===== src/rtl/mem_arbiter.sv =====
// Memory-side arbiter between the dcache and icache request ports and a single-ported RAM.
// Optional icache starvation guard is enabled by defining MEM_ARB_STARVE_GUARD_EN.
module mem_arbiter #(
    parameter int unsigned STARVE_LIMIT = 4,
    parameter logic [31:0] ERR_WORD     = 32'hBAD1BAD1
) (
    input  logic        CLK,
    input  logic        nRST,
    input  logic        dREN,
    input  logic        dWEN,
    input  logic [31:0] daddr,
    input  logic [31:0] dstore,
    input  logic        iREN,
    input  logic [31:0] iaddr,
    output logic        dwait,
    output logic [31:0] dload,
    output logic        iwait,
    output logic [31:0] iload,
    output logic        ramREN,
    output logic        ramWEN,
    output logic [31:0] ramaddr,
    output logic [31:0] ramstore,
    input  logic [31:0] ramload,
    input  logic [1:0]  ramstate,
    output logic        ram_err
);

    localparam int unsigned CNT_W      = 3;
    localparam logic [1:0]  RAM_ACCESS = 2'd2;
    localparam logic [1:0]  RAM_ERROR  = 2'd3;

    typedef enum logic [1:0] {
        IDLE   = 2'd0,
        DGRANT = 2'd1,
        IGRANT = 2'd2
    } state_t;

    state_t             state;
    logic               d_req_c;
    logic               ram_done_c;
    logic               d_done_c;
    logic               i_done_c;
    logic               starve_hit_c;
    logic [31:0]        ram_word_c;
    logic [CNT_W-1:0]   starve_cnt;

    assign d_req_c    = dREN | dWEN;
    assign ram_done_c = (ramstate == RAM_ACCESS) || (ramstate == RAM_ERROR);
    assign ram_word_c = (ramstate == RAM_ERROR) ? ERR_WORD : ramload;
    assign d_done_c   = (state == DGRANT) && d_req_c && ram_done_c;
    assign i_done_c   = (state == IGRANT) && iREN && ram_done_c;

`ifdef MEM_ARB_STARVE_GUARD_EN
    // Saturating count of dcache wins taken while the icache was waiting.
    always_ff @(posedge CLK or negedge nRST) begin
        if (!nRST) begin
            starve_cnt <= '0;
        end else if (i_done_c) begin
            starve_cnt <= '0;
        end else if (d_done_c && iREN && (starve_cnt != '1)) begin
            starve_cnt <= starve_cnt + CNT_W'(1);
        end
    end
`else
    // No counter: tied to zero so the threshold compare below folds to 0.
    assign starve_cnt = '0;
`endif

    assign starve_hit_c = (starve_cnt >= CNT_W'(STARVE_LIMIT));

    // Grant FSM and sticky error flag.
    always_ff @(posedge CLK or negedge nRST) begin
        if (!nRST) begin
            state   <= IDLE;
            ram_err <= 1'b0;
        end else begin
            case (state)
                IDLE: begin
                    if (iREN && (!d_req_c || starve_hit_c)) begin
                        state <= IGRANT;
                    end else if (d_req_c) begin
                        state <= DGRANT;
                    end
                end
                DGRANT: begin
                    if (!d_req_c || d_done_c) begin
                        state <= IDLE;
                    end
                end
                IGRANT: begin
                    if (!iREN || i_done_c) begin
                        state <= IDLE;
                    end
                end
                default: state <= IDLE;
            endcase
            if ((d_done_c || i_done_c) && (ramstate == RAM_ERROR)) begin
                ram_err <= 1'b1;
            end
        end
    end

    // RAM drive and cache handshake, combinational from the grant.
    always_comb begin
        dwait    = 1'b1;
        iwait    = 1'b1;
        dload    = '0;
        iload    = '0;
        ramREN   = 1'b0;
        ramWEN   = 1'b0;
        ramaddr  = '0;
        ramstore = '0;
        case (state)
            DGRANT: begin
                ramaddr  = daddr;
                ramstore = dstore;
                ramWEN   = dWEN;
                ramREN   = dREN & ~dWEN;
                if (d_done_c) begin
                    dwait = 1'b0;
                    dload = ram_word_c;
                end
            end
            IGRANT: begin
                ramaddr = iaddr;
                ramREN  = iREN;
                if (i_done_c) begin
                    iwait = 1'b0;
                    iload = ram_word_c;
                end
            end
            default: ;
        endcase
    end

endmodule


===== config.mk =====
export PLATFORM = ihp-sg13g2
export DESIGN_NAME = mem_arbiter
export DESIGN_NICKNAME = d
export VERILOG_FILES = /design/src/rtl/mem_arbiter.sv
export SDC_FILE = /design/constraint.sdc
export NUM_CORES = 1
export LEC_CHECK = 0
export BUFFER_PORTS_ARGS = -buffer_cell sg13g2_buf_2
export CAP_MARGIN = 10
export CORE_MARGIN = 20
export CORE_UTILIZATION = 26
export CTS_BUF_LIST = sg13g2_buf_8
export DETAILED_ROUTE_END_ITERATION = 8
export GPL_TIMING_DRIVEN = 0
export HOLD_SLACK_MARGIN = 0.1
export PLACE_DENSITY = 0.79
export SYNTH_ARGS = -nofsm -noshare
export SYNTH_HDL_FRONTEND = slang
export SYNTH_SLANG_ARGS = --single-unit
export TNS_END_PERCENT = 20

===== constraint.sdc =====
create_clock -name CLK -period 0.93 [get_ports CLK]
set_clock_uncertainty 0.1 [all_clocks]
set_input_delay 0.093 -clock CLK [delete_from_list [all_inputs] [get_ports CLK]]
set_output_delay 0.093 -clock CLK [all_outputs]
set_load 0.02 [all_outputs]

== Yosys cells after proc, flatten, opt, wreduce, memory -nomap -nowiden ==
Index checks and enable logic that the tools add are counted.

* Muxes and demuxes: 18
* Bitwise logic cells: 3
* Reductions and logical operators: 14
* Equal/unequal tests: 7

{| class="wikitable"
|+ Operators by type and width
! operator !! count
|-
| 32-bit 2-to-1 mux || 6
|-
| 32-bit case mux with 2 select lines || 1
|-
| 2-bit 2-to-1 mux || 4
|-
| 2-bit equality test (second input constant) || 3
|-
| 1-bit logical AND || 6
|-
| 2-bit case mux with 3 select lines || 1
|-
| 1-bit 2-to-1 mux || 5
|-
| 1-bit logical OR || 4
|-
| 2-bit by 1-bit != test with 1-bit output (second input constant) || 2
|-
| 3-bit != test (second input constant) || 1
|-
| 3-bit AND reduction || 1
|-
| 2-bit by 1-bit equality test with 1-bit output (second input constant) || 1
|-
| 1-bit zero test || 2
|-
| 2-bit zero test || 1
|-
| 1-bit case mux with 2 select lines || 1
|-
| 1-bit AND || 1
|-
| 1-bit NOT || 1
|-
| 1-bit bitwise OR || 1
|}

* Bits in registers: 3
* Output and inout bits: 133

== Logic depth before layout (Yosys ltp) ==
Gate-level depths: netlist (run 1).

* Depth in word-level cells: 6
* Gate-level depth with buffers: 5

== Least setup slack after synthesis (run 1) ==
No wires, ideal clock.

* Path kind: flip-flop to output port
* Start point: register state[1]
* End point: output iload[24]
* Setup slack: -0.071 ns
* Buffers on the path: 2
* Stages on the path, launching flop included: 6
* Required time: 0.737 ns
* Arrival: 0.808 ns
* Path through: dfrbpq_1 nand3b_1 or2_1 buf_8 buf_16 nor2_1

* Longest elaborated chain between the ends: 5

{| class="wikitable"
|+ RTL lines
! item !! RTL line !! source
|-
| start, declared || 38 || <nowiki>state_t state;</nowiki>
|-
| start signal, assigned || 74 || <nowiki>state <= IDLE;</nowiki>
|-
| start signal, assigned || 80 || <nowiki>state <= IGRANT;</nowiki>
|-
| start signal, assigned || 82 || <nowiki>state <= DGRANT;</nowiki>
|-
| 2-bit equality test * || 51, 113 ||
|-
| 1-bit logical AND (2 in series) || 51 || <nowiki>assign i_done_c = (state == IGRANT) && iREN && ram_done_c;</nowiki>
|-
| 32-bit 2-to-1 mux || 127 || <nowiki>if (i_done_c) begin</nowiki>
|-
| 32-bit 2-to-1 mux * || 113 || <nowiki>case (state)</nowiki>
|-
| end, declared || 18 || <nowiki>output logic [31:0] iload,</nowiki>
|}

Mark *: on every way between the ends. The rest lies on a longest branch, timed or not.

== Worst setup path after layout (run 1) ==
* Start point: register state[0]
* End point: output dload[8]

* Longest elaborated chain between the ends: 5

{| class="wikitable"
|+ RTL lines
! item !! RTL line !! source
|-
| 2-bit by 1-bit equality test with 1-bit output * || 50, 113 ||
|-
| 1-bit logical AND (2 in series) || 50 || <nowiki>assign d_done_c = (state == DGRANT) && d_req_c && ram_done_c;</nowiki>
|-
| 32-bit 2-to-1 mux || 119 || <nowiki>if (d_done_c) begin</nowiki>
|-
| 32-bit 2-to-1 mux * || 113 ||
|-
| end, declared || 16 || <nowiki>output logic [31:0] dload,</nowiki>
|}

Marked as above.

==> results.yml, run 1 <==
status:
  status: "finished with violations"
  violations: "negative setup slack"
layout:
  fin_cells: 549
  utilization: 0.917
  area_growth_pct: 233
  fill_cells: 180
  drive_gt1_frac: 0.719
  final_cell_mix: "193 x buf_2, 101 x buf_8, 65 x nor2_2"
  fin_area_sq_mm: 0.00731
  layout_commonest_cell: "buf_2"
  fin_nets: 685
  diodes: 0
timing:
  maxSlewHeadroom: 0.927
  finalCriticalPeriod_ns: 1.26
  setup_ws_ns: -0.331
  max_freq_ghz: 0.793
  worst_slew_pin_slew_ns: 0.183
  period_share: 1.36
  maxSlewViolCount: 0
  drv_fanout: 0
  setup_viol: 133
  rsz0062_at_grt: "yes"
  finalHoldViolations: 0
synth:
  synthCells: 237
  postSynthAreaPerCell_sq_um: 9.26
  ys_ff_latch: 3
  synth_cell_types: 21
  synth_nets: 372
  netlist_area_sq_mm: 0.00219
  ys_seq_area_frac: 0.0670
  synth_warnings: 1
critical_path:
  cp-end-kind: "output pin"
  startpoint_type: "flop"
  worstSetupPathType: "flop to output pin"
  cp_data_arrival_time_ns: 1.07
  critical_path_required_ns: 0.74
  crit_fanout: 8
  r2r_cells: 5
drt:
  viasPerCell: 5.53
  drt_wl_total_mm: 19.9
  postRouteAntennaNets: 0
  wl_per_cell_microns: 36.2
  drc: 0
  wl_metal3_mm: 7.48
  drt-metal2-wl_mm: 10.9
  dr.pass1.iters: 4
  wl_metal4_mm: 1.49
  drt_iter0_drc: 309
  vias: 3035
place:
  port_buffers: 267
  post-place-ws_ns: -0.419
  dp_hpwl_mm: 13.3
  placed_area_sq_mm: 0.00489
  finalWeightedCongestion: 0.686
  place_inst: 522
grt:
  grt_pass1_vias: 2628
  grt_start_max_net_pins: 11
  grt_pass1_wl_mm: 23.3
  gr-total-overflow: 0
  grt_usage: 0.127
  antenna_found_initial: 0
clock_network:
  clk_root_buffer_cell: "buf_8"
  path_clk_slew_ns: 0.02
  insertion_delay_ns: 0.12
  tritoncts: "built"
  h-tree-depth: 1
  cts_made_buffers: 3
  clock_sinks: 3
  ctsLongestPathBuffers: 2
die:
  core-area_sq_mm: 0.00797
  tap_cells: 0
  die_x_microns: 132
  ioPinCount: 268
  die-area_sq_mm: 0.0174
  rows: 23
  start_util: 0.275
  chipHeight_microns: 132
job:
  cap_viol_max_count: 0
power_and_ir_drop:
  ir_worst_vdd_uv: 3570
  fin_total_pwr_w: 0.00233
  p_leak_nw: 184
  power_density_mw_per_mm2: 319
hold_path:
  whs_path_depth: 3
  min_path_type: "input pin to flop"
stage by stage:
step	hold WS (ns)	setup TNS (ns)
floorplan	0.0793	-0.185
global placement	0.153	-10.04
detailed placement	0.157	-34.89
CTS	0.119	-27.81
global route	0.143	-38.36
finish	0.134	-33.32
kinds of logic (layout without fill, tap and decap cells):
group | Yosys count | count (layout) | share of synthesized area
buffers and inverters | 55 | 367 | 0.237
AO/OA/AOI/OAI | 36 | 36 | 0.177
AND/OR/NAND/NOR | 142 | 142 | 0.511
multiplexers | 1 | 1 | 0.00828
flip-flops | 3 | 3 | 0.0670
cell usage after synthesis:
cell | n | area (sq um)
a21o_1 | 1 | 12.7
a21oi_1 | 1 | 9.07
a22oi_1 | 32 | 347
and2_1 | 35 | 318
buf_1 | 4 | 29.0
buf_16 | 3 | 136
buf_2 | 8 | 72.6
buf_4 | 5 | 72.6
buf_8 | 1 | 23.6
dfrbpq_1 | 3 | 147
inv_1 | 34 | 185
mux2_1 | 1 | 18.1
nand2_1 | 15 | 109
nand2b_1 | 2 | 18.1
nand3_1 | 1 | 9.07
nand3b_1 | 1 | 12.7
nor2_1 | 83 | 602
nor2b_2 | 2 | 25.4
nor3_1 | 1 | 9.07
o21ai_1 | 2 | 18.1
or2_1 | 2 | 18.1
metal layers:
layer / track usage / share of wire
Metal2: 0.350 / 0.55
Metal3: 0.181 / 0.38
Metal4: 0.000540 / 0.075
Metal5: 0 / 0.00085
state kept, by name (all words and copies together) (netlist names):
name	flops
ram_err	1
state	2
area by class of cell:
class	instances	area (sq um)	share of cell area
Multi-Input combinational cell	179	1780	0.243
Sequential cell	3	151	0.0206
Inverter	34	187	0.0256
Clock inverter	1	5.44	0.000745
Clock buffer	3	70.8	0.00968
Buffer	21	570	0.0780
Timing Repair Buffer	308	4550	0.622
what timing repair did:
| action | 4_1_cts | 5_1_grt |
|---|---|---|
| resized for setup | 141 | 75 |
| setup buffers | 17 | 9 |
| endpoints found under the setup margin | 132 | 133 |
| hold buffers | 2 | 0 |
| pin swaps | 48 | 22 |
| hold endpoints to repair | 4 | 0 |
worst max-delay path: stages, from the launching register on:
cell and delay [ns]:
dfrbpq_2 0.19, nor2b_2 0.14, nand3_1 0.13, buf_4 0.13
buf_8 0.09, buf_16 0.08, nor2_2 0.07, buf_2 0.12
power breakdown:
part           internal (W)  switching, W
combinational       0.00107      0.000780
clock              0.000239     0.0000612
sequential         0.000179    0.00000385
total               0.00148      0.000845
worst paths after layout:
kind / start / to / slack (ns)
worst min register to register: ram_err / ram_err / 0.20
worst min-delay path: ramstate[1] / state[1] / 0.13
worst max-delay path: state[0] / dload[8] / -0.33
worst max register to register: state[1] / ram_err / -0.09
max in group asynchronous: nRST / state[1] / 0.26
min in group asynchronous: nRST / ram_err / 0.45
(Power assumes the default switching activity.)
==> run 2: changes to the inputs <==
--- a/config.mk
+++ b/config.mk
@@ -7,6 +7,7 @@
 export LEC_CHECK = 0
 export BUFFER_PORTS_ARGS = -buffer_cell sg13g2_buf_2
 export CAP_MARGIN = 10
+export CORE_ASPECT_RATIO = 1.5
 export CORE_MARGIN = 20
 export CORE_UTILIZATION = 26
 export CTS_BUF_LIST = sg13g2_buf_8
==> run 2 against run 1 <==
Effect of this change: the run still ends with negative setup slack unresolved; via count down 3.4%; non-clock buffer count down 8; core utilization down 6.7 points; total power down 6.8%; sequential share of layout area up 0.11 points; hold slack worse by 0.0037 ns; sequential power about the same; cell area down 5.1%; combinational power down 9%; count of clock-buffer cells in the layout unchanged; die area up 0.87%; critical path type unchanged; critical endpoint is now dload[28]; largest power group unchanged.
==> results.yml, run 2 (synthesis gave the netlist of run 1 again) <==
status:
  violations: "negative setup slack"
  status: "finished with violations"
power_and_ir_drop:
  fin_total_pwr_w: 0.00217
  power_density_mw_per_mm2: 313
  ir_worst_vdd_uv: 4590
  p_leak_nw: 198
clock_network:
  tritoncts: "built"
  path_clk_slew_ns: 0.02
  clock_sinks: 3
  insertion_delay_ns: 0.12
  h-tree-depth: 1
  cts_made_buffers: 3
  clk_root_buffer_cell: "buf_8"
  ctsLongestPathBuffers: 2
timing:
  maxSlewHeadroom: 0.931
  drv_fanout: 0
  worst_slew_pin_slew_ns: 0.173
  rsz0062_at_grt: "yes"
  max_freq_ghz: 0.821
  finalCriticalPeriod_ns: 1.22
  setup_ws_ns: -0.288
  period_share: 1.31
  maxSlewViolCount: 0
  finalHoldViolations: 0
  setup_viol: 132
hold_path:
  min_path_type: "input pin to flop"
  whs_path_depth: 3
  min_from: "ramstate[1]"
  hold_end: "state[1]"
critical_path:
  cp-end-kind: "output pin"
  r2r_cells: 4
  startpoint_type: "flop"
  critical_path_required_ns: 0.74
  r2r-start: "state[0]"
  reg2reg_slack_ns: 0.13
  r2r_end: "ram_err"
  cp_data_arrival_time_ns: 1.02
  worstSetupPathType: "flop to output pin"
  crit_fanout: 8
drt:
  drc: 0
  vias: 2932
  postRouteAntennaNets: 0
  wl_per_cell_microns: 33.0
  viasPerCell: 5.42
  drt_wl_total_mm: 17.9
  drt_iter0_drc: 198
  dr.pass1.iters: 4
place:
  port_buffers: 267
  place_inst: 523
  dp_hpwl_mm: 13.5
  placed_area_sq_mm: 0.00490
  finalWeightedCongestion: 0.680
die:
  rows: 29
  die_x_microns: 115
  core-area_sq_mm: 0.00816
  ioPinCount: 268
  tap_cells: 0
  chipHeight_microns: 152
  start_util: 0.269
  die-area_sq_mm: 0.0175
grt:
  grt_pass1_wl_mm: 22.9
  grt_usage: 0.126
  gr-total-overflow: 0
  grt_start_max_net_pins: 9
  grt_pass1_vias: 2612
  antenna_found_initial: 0
layout:
  fin_cells: 541
  fin_nets: 677
  reg_top3: "state x2, ram_err x1"
  largest-register: "state"
  fill_cells: 275
  largest_register_ff_count: 2
  drive_gt1_frac: 0.712
  fin_area_sq_mm: 0.00693
  utilization: 0.850
  final_cell_mix: "208 x buf_2, 83 x buf_8, 63 x nor2_2"
  area_growth_pct: 216
  diodes: 0
  multi_input_area_sq_mm: 0.00176
  layout_commonest_cell: "buf_2"
  seq_area_sq_um: 151
job:
  cap_viol_max_count: 0
-- run 2: cell count changes in the layout (fill, tap and decap cells not counted), moves of 2 or more --
cell    change
buf_2      +15
buf_8      -18
nor2_2      -2
and2_2      -5
and2_1      +5
buf_1       -4
nor2_1      +2
-- run 2: power breakdown --
group          internal [W]  total (W)  switching [W]
Sequential         0.000179   0.000185     0.00000655
Combinational      0.000957    0.00168       0.000726
Clock              0.000239   0.000303      0.0000643
-- run 2: metal layers --
layer | global-route usage | part of all wire | wire length (microns)
Metal3 | 0.180 | 0.41 | 7250
Metal2 | 0.332 | 0.53 | 9460
Metal5 | 0 | 0 | 0
Metal4 | 0.00526 | 0.065 | 1160
-- run 2: how the worst max path moves through the flow --
stage	start	endpoint	slack (ns)
final	state[0]	dload[28]	-0.29
after global routing	state[0]	dload[18]	-0.38
after CTS	state[0]	iload[3]	-0.25
after detailed placement	state[0]	ramaddr[22]	-0.44
after global placement	state[1]	ramaddr[15]	-0.11
after floorplan	state[0]	dload[0]	-0.009
-- run 2: worst max-delay path, stage by stage, from the launching register on --
cell and delay [ns]:
dfrbpq_2 0.21, nor2b_2 0.15, nand3_1 0.10, buf_4 0.12, buf_8 0.09, buf_16 0.08
nor2_2 0.07, buf_8 0.09
-- run 2: final cells by class --
cell class	instances	area share
Buffer	21	0.0749
Clock buffer	3	0.0102
Clock inverter	1	0.000785
Inverter	34	0.0270
Multi-Input combinational cell	179	0.254
Sequential cell	3	0.0217
Timing Repair Buffer	300	0.611
-- run 2: per-stage QoR --
| step | setup TNS (ns) | hold WS, ns | setup WS [ns] |
|---|---|---|---|
| 6_report | -30.80 | 0.130 | -0.288 |
| 5_1_grt | -37.94 | 0.139 | -0.378 |
| 4_1_cts | -28.80 | 0.125 | -0.254 |
| 3_5_place_dp | -35.99 | 0.155 | -0.438 |
| 3_3_place_gp | -9.48 | 0.153 | -0.112 |
| 2_1_floorplan | -0.185 | 0.0793 | -0.00919 |
-- run 2: repair_timing --
| action | 4_1_cts | 5_1_grt |
|---|---|---|
| hold endpoints to repair | 4 | 0 |
| setup endpoints to repair | 132 | 133 |
| pin swaps | 44 | 19 |
| gates resized for setup | 143 | 38 |
| hold buffers | 2 | 0 |
| setup buffers | 15 | 2 |
